$ cat src/rtl/hvac_pkg.sv
// hvac_pkg: shared state encoding and demand type for the HVAC controller.
package hvac_pkg;

  // Controller states, fixed 2-bit encoding exposed on the mode output
  typedef logic [1:0] state_t;
  localparam state_t ST_IDLE  = 2'd0;
  localparam state_t ST_HEAT  = 2'd1;
  localparam state_t ST_COOL  = 2'd2;
  localparam state_t ST_COAST = 2'd3;

  // Demand direction reported by the classifier
  typedef enum logic [1:0] {
    DIR_NONE = 2'd0,
    DIR_HEAT = 2'd1,
    DIR_COOL = 2'd2
  } dir_e;

  // Demand: direction plus level 1..3 (level is 0 when direction is NONE)
  typedef struct packed {
    dir_e       dir;
    logic [1:0] lvl;
  } demand_t;

  // One fan step from cur toward tgt; caller guarantees cur != tgt
  function automatic logic [1:0] step_toward(input logic [1:0] cur,
                                             input logic [1:0] tgt);
    return (tgt > cur) ? cur + 2'd1 : cur - 2'd1;
  endfunction

endpackage

$ cat src/rtl/hvac_demand.sv
// hvac_demand: combinational classifier from the sampled temperature
// difference (and current state) to a heat/cool demand with level 1..3.
// Optional feature macro: HVAC_HYST_EN widens the exit threshold of
// HEAT/COOL by HYST; entry thresholds and levels are unaffected.
module hvac_demand
  import hvac_pkg::*;
#(
  parameter int TW   = 8,
  parameter int T1   = 2,
  parameter int T2   = 5,
  parameter int T3   = 9,
  parameter int HYST = 2
) (
  input  logic signed [TW:0] diff,
  input  logic [1:0]         state,
  output demand_t            dmd
);

`ifdef HVAC_HYST_EN
  localparam int HYST_EFF = HYST;
`else
  // Hysteresis disabled in this build: exit thresholds equal entry ones
  localparam int HYST_EFF = 0 * HYST;
`endif

  // Thresholds at the width of diff so comparisons stay signed and width-matched
  localparam logic signed [TW:0] P_T1      = (TW+1)'(T1);
  localparam logic signed [TW:0] P_T2      = (TW+1)'(T2);
  localparam logic signed [TW:0] P_T3      = (TW+1)'(T3);
  localparam logic signed [TW:0] N_T1      = (TW+1)'(-T1);
  localparam logic signed [TW:0] N_T2      = (TW+1)'(-T2);
  localparam logic signed [TW:0] N_T3      = (TW+1)'(-T3);
  localparam logic signed [TW:0] HEAT_EXIT = (TW+1)'(HYST_EFF - T1);
  localparam logic signed [TW:0] COOL_EXIT = (TW+1)'(T1 - HYST_EFF);

  logic signed [TW:0] heat_lim;
  logic signed [TW:0] cool_lim;

  // Pick the active band edges: the state being held gets the wider band
  always_comb begin
    heat_lim = N_T1;
    cool_lim = P_T1;
    if (state == ST_HEAT) heat_lim = HEAT_EXIT;
    if (state == ST_COOL) cool_lim = COOL_EXIT;
  end

  // Classify; heat is tested first so an overlapping band resolves to heat
  always_comb begin
    dmd = '{dir: DIR_NONE, lvl: 2'd0};
    if (diff < heat_lim) begin
      dmd.dir = DIR_HEAT;
      if (diff < N_T3)      dmd.lvl = 2'd3;
      else if (diff < N_T2) dmd.lvl = 2'd2;
      else                  dmd.lvl = 2'd1;
    end else if (diff > cool_lim) begin
      dmd.dir = DIR_COOL;
      if (diff > P_T3)      dmd.lvl = 2'd3;
      else if (diff > P_T2) dmd.lvl = 2'd2;
      else                  dmd.lvl = 2'd1;
    end
  end

endmodule

$ cat src/rtl/hvac_ctrl.sv
// hvac_ctrl: clocked HVAC controller. Samples desired/actual temperature on
// valid, classifies the difference, runs an IDLE/HEAT/COOL/COAST state
// machine with minimum dwell per state, and ramps fan speed one step per
// RAMP_DIV cycles. Optional feature macro: HVAC_HYST_EN (see hvac_demand).
module hvac_ctrl
  import hvac_pkg::*;
#(
  parameter int TW        = 8,
  parameter int T1        = 2,
  parameter int T2        = 5,
  parameter int T3        = 9,
  parameter int HYST      = 2,
  parameter int MIN_DWELL = 16,
  parameter int RAMP_DIV  = 4
) (
  input  logic          clk,
  input  logic          rst,
  input  logic          valid,
  input  logic [TW-1:0] dtemp,
  input  logic [TW-1:0] atemp,
  output logic [1:0]    speed,
  output logic          heat,
  output logic          cool,
  output logic          idle,
  output logic [1:0]    mode
);

  localparam int DW = $clog2(MIN_DWELL + 1);
  localparam int RW = (RAMP_DIV > 1) ? $clog2(RAMP_DIV) : 1;
  localparam logic [DW-1:0] DWELL_MAX = DW'(MIN_DWELL);
  localparam logic [RW-1:0] RAMP_LAST = RW'(RAMP_DIV - 1);

  logic signed [TW:0] diff_now;
  logic signed [TW:0] diff_q;
  demand_t            dmd;
  state_t             state;
  state_t             nstate;
  logic [DW-1:0]      dwell;
  logic               dwell_ok;
  logic [RW-1:0]      ramp_cnt;
  logic [1:0]         target;

  // Sign-extend by one bit before subtracting so extremes never wrap
  assign diff_now = $signed({atemp[TW-1], atemp}) - $signed({dtemp[TW-1], dtemp});

  // Sample register: demand stays frozen at the last valid sample
  always_ff @(posedge clk) begin
    if (rst)        diff_q <= '0;
    else if (valid) diff_q <= diff_now;
  end

  hvac_demand #(
    .TW(TW), .T1(T1), .T2(T2), .T3(T3), .HYST(HYST)
  ) u_demand (
    .diff  (diff_q),
    .state (state),
    .dmd   (dmd)
  );

  assign dwell_ok = (dwell == DWELL_MAX);

  // Next-state: every exit waits for dwell; HEAT and COOL only leave via COAST
  always_comb begin
    nstate = state;
    case (state)
      ST_IDLE: begin
        if (dwell_ok) begin
          if (dmd.dir == DIR_HEAT)      nstate = ST_HEAT;
          else if (dmd.dir == DIR_COOL) nstate = ST_COOL;
        end
      end
      ST_HEAT:  if (dwell_ok && dmd.dir != DIR_HEAT) nstate = ST_COAST;
      ST_COOL:  if (dwell_ok && dmd.dir != DIR_COOL) nstate = ST_COAST;
      ST_COAST: if (dwell_ok && speed == 2'd0)       nstate = ST_IDLE;
      default:  nstate = ST_IDLE;
    endcase
  end

  // Fan target: only a demand matching the active mode drives the fan
  always_comb begin
    target = 2'd0;
    if (state == ST_HEAT && dmd.dir == DIR_HEAT) target = dmd.lvl;
    if (state == ST_COOL && dmd.dir == DIR_COOL) target = dmd.lvl;
  end

  // State, dwell counter and registered mode indicators
  always_ff @(posedge clk) begin
    if (rst) begin
      state <= ST_IDLE;
      dwell <= '0;
      heat  <= 1'b0;
      cool  <= 1'b0;
      idle  <= 1'b1;
    end else begin
      state <= nstate;
      if (nstate != state) dwell <= '0;
      else if (!dwell_ok)  dwell <= dwell + DW'(1);
      heat  <= (nstate == ST_HEAT);
      cool  <= (nstate == ST_COOL);
      idle  <= (nstate == ST_IDLE);
    end
  end

  // Fan ramp: one step per RAMP_DIV cycles; a target change mid-ramp keeps the count
  always_ff @(posedge clk) begin
    if (rst) begin
      speed    <= 2'd0;
      ramp_cnt <= '0;
    end else if (speed == target) begin
      ramp_cnt <= '0;
    end else if (ramp_cnt == RAMP_LAST) begin
      speed    <= step_toward(speed, target);
      ramp_cnt <= '0;
    end else begin
      ramp_cnt <= ramp_cnt + RW'(1);
    end
  end

  assign mode = state;

endmodule

$ cat config.mk
export PLATFORM = asap7
export DESIGN_NAME = hvac_ctrl
export DESIGN_NICKNAME = d
export VERILOG_FILES = /design/src/rtl/hvac_pkg.sv /design/src/rtl/hvac_demand.sv /design/src/rtl/hvac_ctrl.sv
export SDC_FILE = /design/constraint.sdc
export NUM_CORES = 1
export LEC_CHECK = 0
export BUFFER_PORTS_ARGS = -buffer_cell BUFx2_ASAP7_75t_R
export CORE_MARGIN = 2.5
export CORE_UTILIZATION = 51
export CORNER = WC
export DETAILED_ROUTE_END_ITERATION = 7
export PLACE_DENSITY = 0.83
export SYNTH_ARGS = -nofsm -noshare
export SYNTH_HDL_FRONTEND = slang
export SYNTH_HIERARCHICAL = 1
export SYNTH_MINIMUM_KEEP_SIZE = 0
export SYNTH_SLANG_ARGS = --single-unit
$ cat constraint.sdc
# times in ps, capacitances in fF
create_clock -name clk -period 520 [get_ports clk]
set_input_delay 0 -clock clk [delete_from_list [all_inputs] [get_ports clk]]
set_output_delay 0 -clock clk [all_outputs]
set_load 0.5 [all_outputs]
== After elaboration in Yosys (flattened, before gate mapping) ==
Cells that the tools add are included.

* Input port bits: 19
* Register bits after elaboration: 23
* Output and inout port bits: 7
* Word-level logic and storage cells: 61

* $add $sub $neg: 5
* Muxes and demuxes: 16
* Magnitude comparators: 7
* Reduce and logical (&&, ||, !) cells: 11
* Equal/unequal tests: 13
* Bitwise operators: 1

{| class="wikitable"
|+ Operators by type and width
! cell !! count
|-
| 2-to-1 mux 2 bit || 13
|-
| == test 2 bit (second input constant) || 5
|-
| > comparator 9 x 3 -> 1 bit (second input constant) || 1
|-
| > comparator 9 x 4 -> 1 bit (second input constant) || 1
|-
| > comparator 9 x 5 -> 1 bit (second input constant) || 1
|-
| less-than comparator 9 x 2 -> 1 bit (second input constant) || 1
|-
| less-than comparator 9 x 4 -> 1 bit (second input constant) || 1
|-
| less-than comparator 9 x 5 -> 1 bit (second input constant) || 1
|-
| subtractor 8 x 8 -> 9 bit || 1
|-
| 2-to-1 mux 4 bit || 2
|-
| one-hot mux 2 bit (4 select lines) || 1
|-
| == test 2 x 1 -> 1 bit (second input constant) || 3
|-
| logical NOT 2 bit || 3
|-
| adder 5 x 1 -> 5 bit (second input constant) || 1
|-
| == test 5 bit (second input constant) || 1
|-
| logical AND 1 bit || 5
|-
| adder 2 x 1 -> 2 bit (second input constant) || 2
|-
| OR reduction 3 bit || 1
|-
| == test 2 bit || 1
|-
| > comparator 2 bit || 1
|-
| inequality test 2 x 1 -> 1 bit (second input constant) || 1
|-
| inequality test 2 bit || 1
|-
| inequality test 2 bit (second input constant) || 1
|-
| AND reduction 2 bit || 1
|-
| 3 further kinds || 3
|}

== Logic depth before layout (Yosys ltp) ==
Gate-level depths: netlist of run 1.

* Word-level depth: 12
* Gate-level depth with buffers: 11
* Depth with buffers taken out: 10

== Modules after synthesis ==
The synthesis of run 1 kept the hierarchy.

{| class="wikitable"
|+ By module, submodules not included
! module !! area each (um^2) !! cells each !! sequential area each (um^2) !! times used
|-
| hvac_ctrl || 20.252 || 164 || 6.707 || 1
|-
| hvac_demand || 1.997 || 21 || 0.000 || 1
|}

== Least setup slack after synthesis of run 1 ==
OpenSTA, ideal clock, no wires.

* Path type: flip-flop to flip-flop
* Start: reg diff_q[8]
* End: reg speed[0]
* Period minus slack after synthesis: 517.7 ps
* Setup time: 27.3 ps
* Required time: 492.7 ps
* Data arrival time: 490.4 ps
* Stages on the path, launching flop included: 12
* Buffers on the path: 1
* Path slack: 2.3 ps
* Cells stage by stage: DFFHQNx1 > INVx1 > AND5x1 > NAND2x1 > OA21x2 > INVx1 > AND4x1 > OA21x2 > XNOR2x1 > OA21x2 > OA211x2 > BUFx3

{| class="wikitable"
|+ RTL lines
! what !! line !! RTL
|-
| from (decl) || hvac_ctrl.sv:34 || <nowiki>logic signed [TW:0] diff_q;</nowiki>
|-
| from (signal assigned) || hvac_ctrl.sv:49 || <nowiki>else if (valid) diff_q <= diff_now;</nowiki>
|-
| to (signal assigned) || hvac_ctrl.sv:112 || <nowiki>speed <= step_toward(speed, target);</nowiki>
|-
| to (decl) || hvac_ctrl.sv:21 || <nowiki>output logic [1:0] speed,</nowiki>
|}

==> metrics, run 1 <==
Post-Synthesis Cells=185; DR WL/cell=1.40 microns; syn_nets=207; sequential-to-total area share from yosys stat=30.1%; post-route insts no fill=258; core outline area=40.6 sq um; Inserted Diodes=0; Synth area leader=DFFHQNx1; Sw Pwr=0.0000255 W; async set-reset flop share out of synthesis=0%; global route overflow=0; clock buffer depth=2; Hold WC Path Type=in2reg; Reg power frac=47.7%; Final setup viols=0; antenna-violating nets left=0; die height=11.6 microns; max_slew headroom=56.7%; crit-path max FO=4; vias in the first global route=1410; die area=135 sq um; Port Buffers=25; maximum VDD drop=1520 uV; CTS sink count=23; Detailed Place HPWL=303 microns; CTS root buffer=BUFx2; Worst Hold Endpoint=speed[1]$_SDFFE_PP0P_; max_cap viols=0; outcome=finished, final reports clean; GPL Wtd Cong=0.514; Placed Cells=246; CP Launch Type=flip-flop; gr usage total=3.36%; Yosys reg bits=23; reg2reg end=speed[0]$_SDFFE_PP0P_; Resized cells post-CTS=0; Top FF cell, synth=DFFHQNx1; die width=11.6 microns; CTS tree=built; clock network fraction of total power=24.8%; FMAX=1990 MHz; LEAKAGE=295 nW; final WL=360 microns; PD cells=3680 nW/um^2; RR Startpoint=diff_q[6]$_SDFFE_PP0P_; CTS clk-pin slew, worst paths=59 ps; combinational share of power=27.5%; max-slew violations=0; data required time of the worst path=578 ps; first-pass GRT wire length=609 microns; Worst setup EP type=flip-flop; min cycle time layout=503 ps; yosys warns=33; Initial Util=54.8%; Hold Violations, Final=0; hold_ws=6.29 ps; Via density=5.79; initial DRC count=18; largest net degree at the start of global routing=14; area grow syn2layout=15.4%; cts bufs inserted=3; Max Clock Skew=6.85 ps; Internal Pwr Total=0.0000686 W; largest cells by area after synthesis=DFFHQNx1 30%, INVx1 6.5%, XNOR2x2 6.5%, OA211x2 6.3%, NAND2x1 5.9%; WS Path Type=reg2reg; r2r worst-path depth=10; area share of the largest cell type after synthesis=30.1%; Final nets=235; io pins=26; synthesized area per cell=0.120 sq um; worst-margin pin slew=139 ps; drt pass-1 iters=3; Cell Area, Synth=22.2 sq um; residual DRC count=0; Rows=23; Sw Share=27.0%; crit path DAT=561 ps; Hold Crit Depth=4; R2R Setup Slk=17 ps; share of layout cells above drive strength 1=43.9%; HP Start=rst; number of H-tree levels=1; fin crit share=96.8%; Yosys cell types=30; clock latency on the worst-skew pair=72 ps; RSZ-0062 raised after global routing=false; Fin Setup TNS=0 ps; via count=1493
==> per-layer routing <==
layer  up-vias  GRT usage [%]  wire (microns)
M1         647              -               -
M2         787           6.72             138
M3          48           6.15             161
M4          11           2.00              43
M5           0           1.68              16
M6           0              0               0
M7           -              0               0
==> cells in the mapped netlist, drive strengths merged (3+ instances only) <==
cell	number
AO21	10
MAJ	6
NOR2	10
BUF	12
XOR2	3
OR3	8
DFFHQN	23
NAND2	15
XNOR2	11
AND2	6
FA	3
AND4	4
OA22	4
OA21	8
OA211	12
AND5	3
INV	37
==> per-stage QoR <==
step,cell area (sq um),utilization (%),power [W],setup slack (ps)
after detailed placement,24.7,60.8,0.0000718,17.9
after global placement,24.7,60.8,0.0000716,26.6
after CTS,25.6,63.1,0.0000946,12.9
after global routing,25.7,63.3,0.0000975,1.76
final,25.7,63.3,0.0000944,16.6
after floorplan,22.2,-,0.0000688,2.34
==> power groups by stage <==
| stage | combinational (W) | sequential [W] | clock [W] |
|---|---|---|---|
| detailed placement | 0.0000250 | 0.0000468 | 0 |
| global placement | 0.0000248 | 0.0000468 | 0 |
| CTS | 0.0000258 | 0.0000451 | 0.0000236 |
| global route | 0.0000274 | 0.0000452 | 0.0000249 |
| floorplan | 0.0000221 | 0.0000467 | 0 |
| finish | 0.0000260 | 0.0000450 | 0.0000234 |
==> cell type report <==
| cell class | instances | area, sq um |
|---|---|---|
| Clock buffer | 4 | 0.423 |
| Fill cell | 218 | 14.9 |
| Inverter | 37 | 1.69 |
| Multi-Input combinational cell | 113 | 13.0 |
| Sequential cell | 23 | 6.71 |
| Tap cell | 46 | 1.34 |
| Timing Repair Buffer | 35 | 2.55 |
==> worst max-delay path by stage <==
stage | from | endpoint | slack, ps | depth (start not counted)
after global routing | diff_q[6]$_SDFFE_PP0P_ | speed[0]$_SDFFE_PP0P_ | 2 | 10
after floorplan | diff_q[8]$_SDFFE_PP0P_ | speed[0]$_SDFFE_PP0P_ | 2 | 11
final | diff_q[6]$_SDFFE_PP0P_ | speed[0]$_SDFFE_PP0P_ | 17 | 10
after global placement | diff_q[7]$_SDFFE_PP0P_ | speed[0]$_SDFFE_PP0P_ | 27 | 10
after CTS | diff_q[7]$_SDFFE_PP0P_ | speed[0]$_SDFFE_PP0P_ | 13 | 10
after detailed placement | diff_q[7]$_SDFFE_PP0P_ | speed[0]$_SDFFE_PP0P_ | 18 | 10
==> state kept, by name, indices dropped and copies added, names as in the netlist <==
name,flops
dwell,5
diff_q,9
speed,2
cool,1
heat,1
idle,1
mode,2
ramp_cnt,2
==> worst max-delay path: stages (launching register included) <==
cell      delay [ps]
DFFHQNx1          97
INVx1             24
AND5x1            66
NAND2x1           21
OA21x2            44
INVx1             22
AND4x1            53
OA21x2            49
XNOR2x1           38
OA21x2            38
OA211x2           36
==> cell families (layout without fill, tap and decap cells) <==
logic type | Yosys count | in the layout | synth area share (%)
fa+ha+maj | 9 | 9 | 6.29
flops | 23 | 23 | 30.1
buf+inv | 49 | 76 | 11.6
simple gates | 49 | 49 | 21.0
xor+xnor | 14 | 14 | 10.2
compound gates | 41 | 41 | 20.7
==> what timing repair did <==
item,CTS,global route
hold endpoints to repair,11,0
hold buffers,7,0
setup buffers,0,1
endpoints found under the setup margin,0,1
==> layout by cell type, fill, tap and decap left out, types with 6 or more instances in the layout <==
| cell | n |
|---|---|
| BUFx2 | 38 |
| INVx1 | 33 |
| DFFHQNx1 | 23 |
| NAND2x1 | 15 |
| OA211x2 | 12 |
| AO21x1 | 10 |
| NOR2x1 | 9 |
| XNOR2x2 | 9 |
| OR3x1 | 8 |
| OA21x2 | 8 |
| MAJx2 | 6 |
| AND2x2 | 6 |
Note: power is estimated with default switching activity, not from simulation.
==> run 2, diff against run 1 <==
--- a/config.mk
+++ b/config.mk
@@ -5,12 +5,13 @@
 export SDC_FILE = /design/constraint.sdc
 export NUM_CORES = 1
 export LEC_CHECK = 0
-export BUFFER_PORTS_ARGS = -buffer_cell BUFx2_ASAP7_75t_R
+export CAP_MARGIN = 20
 export CORE_MARGIN = 2.5
-export CORE_UTILIZATION = 51
+export CORE_UTILIZATION = 55
 export CORNER = WC
 export DETAILED_ROUTE_END_ITERATION = 7
-export PLACE_DENSITY = 0.83
+export DONT_BUFFER_PORTS = 1
+export PLACE_DENSITY = 0.82
 export SYNTH_ARGS = -nofsm -noshare
 export SYNTH_HDL_FRONTEND = slang
 export SYNTH_HIERARCHICAL = 1
==> metrics, run 2 (same netlist as run 1, synthesis figures left out) <==
outcome=finished, final reports clean; CTS root buffer=BUFx2; Initial Util=59.3% (+4.5 points); clock network fraction of total power=24.5% (-0.3 points); RSZ-0062 raised after global routing=false; Fin Setup TNS=0 ps (unchanged); cts bufs inserted=3 (unchanged); Final setup viols=0 (unchanged); clock buffer depth=2 (unchanged); worst-margin pin slew=137 ps (-1.40 ps); gr usage total=3.62% (+0.26 points); global route overflow=0 (unchanged); max-slew violations=0 (unchanged); Hold Crit Depth=4 (unchanged); Inserted Diodes=0 (unchanged); drt pass-1 iters=2 (-1); crit path DAT=550 ps (-11 ps); setup ws final=20.9 ps (+4.24 ps); CTS tree=built; pre-CTS setup slack=17.3 ps (-0.628 ps); crit-path max FO=4 (unchanged); WS Path Type=reg2reg; Worst setup EP type=flip-flop; final WL=369 microns (+2.5%); CP max stage delay=93 ps (-4 ps); critical path cell sequence=INVx1 > AND5x1 > NAND2x1 > OA21x2 > INVx2 > AND4x1 > OA21x2 > XNOR2x1 > OA21x2 > OA211x2; max_slew headroom=57.1% (+0.44 points); largest net degree at the start of global routing=14 (unchanged); GPL Wtd Cong=0.503 (-2.2%); Port Buffers=0 (-100%); Via density=6.17 (+6.6%); DR WL/cell=1.51 microns (+7.9%); combinational share of power=27.4% (about the same); die height=11.4 microns (-2.1%); CP most frequent cell=OA21x2; Hold WC Path Type=in2reg; CP Launch Type=flip-flop; PD cells=3780 nW/um^2 (+2.7%); number of H-tree levels=1 (unchanged); commonest non-fill, non-tap cells in the layout=32 x INVx1, 27 x BUFx2, 23 x DFFHQNx1; Reg power frac=48.0% (+0.3 points); antenna-violating nets left=0 (unchanged); Internal Pwr Total=0.0000688 W (+0.37%); core outline area=37.5 sq um (-7.5%); die width=11.4 microns (-2.1%); commonest non-fill, non-tap cell in the layout=INVx1; area grow syn2layout=11.6%; FMAX=2000 MHz (+0.85%); max FFs per register=9 (unchanged); data required time of the worst path=571 ps (-7 ps); fin crit share=96.0% (-0.82 points); Sw Share=26.3% (-0.77 points); Regs by FF count=diff_q x9, dwell x5; LEAKAGE=279 nW (-5.3%); Hold Violations, Final=0 (unchanged); io pins=26 (unchanged); largest reg by FF count=diff_q; die area=129 sq um (-4.2%); final core occ=66.2% (+2.9 points); first-pass GRT wire length=621 microns (+2.0%); min cycle time layout=499 ps (-4.24 ps); Max Clock Skew=7.08 ps (+0.229 ps); vias in the first global route=1494 (+6.0%); maximum VDD drop=1430 uV (-5.8%); Detailed Place HPWL=300 microns (-0.89%); hold_ws=6.19 ps (-0.0975 ps); Placed Cells=219 (-11%); share of layout cells above drive strength 1=41.3% (-2.6 points); residual DRC count=0 (unchanged); r2r worst-path depth=10 (unchanged); Sw Pwr=0.0000246 W (-3.5%); post-route insts no fill=245 (-5.0%); CTS clk-pin slew, worst paths=60 ps (about the same); Critical Path Slowest Stage Cell=DFFHQNx1; max_cap viols=0 (unchanged); via count=1511 (+1.2%); clock latency on the worst-skew pair=71 ps (about the same); Final nets=224 (-4.7%); Rows=22 (-4.3%); CTS sink count=23 (unchanged); initial DRC count=22 (+4)
run 2: cell type report:
class	count	area (sq um)
Sequential cell	23	6.71
Timing Repair Buffer	24	1.75
Tap cell	44	1.28
Fill cell	203	12.7
Multi-Input combinational cell	113	13.0
Inverter	37	1.71
Clock buffer	4	0.423
run 2: power groups by stage:
stage	sequential (W)	clock [W]	combinational [W]
2_1_floorplan	0.0000467	0	0.0000221
3_3_place_gp	0.0000468	0	0.0000215
3_5_place_dp	0.0000468	0	0.0000218
4_1_cts	0.0000451	0.0000234	0.0000252
5_1_grt	0.0000452	0.0000244	0.0000270
6_report	0.0000450	0.0000230	0.0000257
run 2: final timing paths:
path / from / slack (ps) / end
worst max register to register: diff_q[5]$_SDFFE_PP0P_ / 21 / speed[0]$_SDFFE_PP0P_
worst min register to register: ramp_cnt[0]$_SDFF_PP0_ / 110 / ramp_cnt[0]$_SDFF_PP0_
worst min-delay path: atemp[3] / 6 / diff_q[3]$_SDFFE_PP0P_
worst max-delay path: diff_q[5]$_SDFFE_PP0P_ / 21 / speed[0]$_SDFFE_PP0P_
run 2: metal layers:
layer  wire length, microns  up-vias  track usage, %
M1                        -      625               -
M2                      125      796            6.60
M3                      171       80            7.14
M4                       55       10            2.32
M5                       17        0            1.69
M6                        0        0               0
M7                        0        -               0
run 2: metrics by stage:
step	total power (W)	cell area [sq um]
4_1_cts	0.0000937	24.7
2_1_floorplan	0.0000688	22.2
3_3_place_gp	0.0000682	22.8
5_1_grt	0.0000966	24.8
6_report	0.0000938	24.8
3_5_place_dp	0.0000686	22.8
run 2: worst max-delay path, delay by kind of cell, from the launching register on:
| family | cells | cell delay (ps) |
|---|---|---|
| flops | 1 | 93 |
| buf+inv | 2 | 41 |
| compound gates | 4 | 170 |
| xor+xnor | 1 | 39 |
| simple gates | 3 | 135 |
run 2: repair_timing:
action,CTS,global route
setup buffers,0,1
hold buffers,20,1
endpoints found under the setup margin,0,1
resized for setup,0,1
hold endpoints to repair,22,1
==> run 3, diff against run 2 <==
--- a/config.mk
+++ b/config.mk
@@ -9,6 +9,7 @@
 export CORE_MARGIN = 2.5
 export CORE_UTILIZATION = 55
 export CORNER = WC
+export CTS_BUF_LIST = BUFx4_ASAP7_75t_R BUFx8_ASAP7_75t_R
 export DETAILED_ROUTE_END_ITERATION = 7
 export DONT_BUFFER_PORTS = 1
 export PLACE_DENSITY = 0.82
==> metrics, run 3 (same netlist as run 1, synthesis figures left out) <==
LEAKAGE=273 nW (-2.0%); Via density=6.17 (about the same); min cycle time layout=503 ps (+4.05 ps); CTS root buffer=BUFx4; Setup Fix Bufs, Post-CTS=0 (unchanged); max_slew headroom=56.7% (-0.40 points); gr usage total=3.67% (+0.049 points); die height=11.4 microns (unchanged); Hold Violations, Final=0 (unchanged); FMAX=1990 MHz (-0.80%); PD cells=3710 nW/um^2 (-1.7%); initial DRC count=10 (-55%); vias in the first global route=1479 (-1.0%); share of layout cells above drive strength 1=39.6% (-1.7 points); Resized cells post-CTS=0 (unchanged); FF/Latch Area=6.71 sq um (unchanged); Max Clock Skew=4.01 ps (-3.07 ps); commonest non-fill, non-tap cells in the layout=33 x INVx1, 23 x DFFHQNx1, 20 x BUFx2; Inserted Diodes=0 (unchanged); crit-path max FO=4 (unchanged); WS Path Type=reg2reg; max-slew violations=0 (unchanged); Hold WC Path Type=in2reg; Sw Pwr=0.0000244 W (-0.95%); drt pass-1 iters=3 (+1); crit path DAT=563 ps (+13 ps); R2R Setup Slk=17 ps (-4 ps); Initial Util=59.3% (unchanged); Worst setup EP type=flip-flop; global route overflow=0 (unchanged); HP Start=atemp[5]; RSZ-0062 raised after global routing=false; Multi-input gate area=13.0 sq um (unchanged); GPL Wtd Cong=0.503 (unchanged); combinational share of power=27.5% (about the same); antenna-violating nets left=0 (unchanged); hold_buf cts=18 (-10%); largest reg by FF count=diff_q; residual DRC count=0 (unchanged); core outline area=37.5 sq um (unchanged); Final nets=220 (-1.8%); Regs by FF count=diff_q x9, dwell x5; max FFs per register=9 (unchanged); RR Startpoint=diff_q[7]$_SDFFE_PP0P_; data required time of the worst path=580 ps (+9 ps); max_cap viols=0 (unchanged); die area=129 sq um (unchanged); Sw Share=26.9% (+0.61 points); hold_ws=3.29 ps (-2.90 ps); area grow syn2layout=9.96%; Fin Setup TNS=0 ps (unchanged); Worst Setup SP=diff_q[7]$_SDFFE_PP0P_; clock buffer depth=2 (unchanged); fin crit share=96.8% (+0.78 points); number of H-tree levels=1 (unchanged); Detailed Place HPWL=300 microns (unchanged); Reg power frac=49.8% (+1.8 points); clock network fraction of total power=22.7% (-1.8 points); die width=11.4 microns (unchanged); CP Launch Type=flip-flop; worst-margin pin slew=139 ps (+1.29 ps); DR WL/cell=1.51 microns (+0.28%); CTS tree=built; first-pass GRT wire length=623 microns (+0.32%); Final setup viols=0 (unchanged); maximum VDD drop=1510 uV (+5.7%); Filler Cells Inserted=201 (-0.99%); CTS clk-pin slew, worst paths=37 ps (-24 ps); Port Buffers=0 (unchanged); io pins=26 (unchanged); cts bufs inserted=3 (unchanged); commonest non-fill, non-tap cell in the layout=INVx1; final WL=364 microns (-1.4%); outcome=finished, final reports clean; CTS sink count=23 (unchanged); largest net degree at the start of global routing=14 (unchanged); Rows=22 (unchanged); via count=1486 (-1.7%); Internal Pwr Total=0.0000661 W (-4.0%); clock latency on the worst-skew pair=76 ps (+4 ps)
## run 3: cell count changes in the layout (fill, tap and decap cells not counted)
cell / change
BUFx10: -1
BUFx2: -7
BUFx4: +3
INVx1: +1
## run 3: routing by layer
layer  vias to the layer above  routed length, microns  GRT usage, %
M7                           -                       0             0
M4                           8                      53          2.38
M2                         785                     124          6.63
M5                           0                      17          1.78
M1                         617                       -             -
M6                           0                       0             0
M3                          76                     168          7.21
## run 3: path summary, 6_finish.rpt
check | endpoint | cells after the start
worst max-delay path | speed[0]$_SDFFE_PP0P_ | 10
worst min-delay path | diff_q[5]$_SDFFE_PP0P_ | 4
worst max register to register | speed[0]$_SDFFE_PP0P_ | 10
worst min register to register | ramp_cnt[0]$_SDFF_PP0_ | 1
## run 3: final cells by class
| class | instances | share of cell area, % |
|---|---|---|
| Clock buffer | 3 | 1.25 |
| Multi-Input combinational cell | 113 | 53.0 |
| Inverter | 37 | 6.91 |
| Timing Repair Buffer | 20 | 5.96 |
| Sequential cell | 23 | 27.4 |
| Clock inverter | 1 | 0.238 |
| Tap cell | 44 | 5.24 |
## run 3: power by group through the flow
stage	Combinational, W	Sequential, W	Clock [W]
after global routing	0.0000263	0.0000453	0.0000219
final	0.0000250	0.0000452	0.0000206
after floorplan	0.0000221	0.0000467	0
after global placement	0.0000215	0.0000468	0
after CTS	0.0000249	0.0000452	0.0000209
after detailed placement	0.0000218	0.0000468	0
## run 3: critical path, stage by stage, from the launching register on
cell and delay, ps:
DFFHQNx1 90, INVx1 25, AND5x1 69, NAND2x1 20, OA21x2 44, INVx1 22, AND4x1 53, OA21x2 49
XNOR2x1 39, OA21x2 39, OA211x2 36
## run 3: per-stage QoR
| stage | area [sq um] | util [%] | std cells | worst slack [ps] | total power, W |
|---|---|---|---|---|---|
| 2_1_floorplan | 22.2 | - | 185 | 2.34 | 0.0000688 |
| 3_3_place_gp | 22.8 | 60.7 | 219 | 28.1 | 0.0000682 |
| 3_5_place_dp | 22.8 | 60.7 | 219 | 17.3 | 0.0000686 |
| 4_1_cts | 24.5 | 65.2 | 241 | 18.8 | 0.0000910 |
| 5_1_grt | 24.5 | 65.2 | 241 | 0.748 | 0.0000934 |
| 6_report | 24.5 | 65.2 | 241 | 16.8 | 0.0000908 |
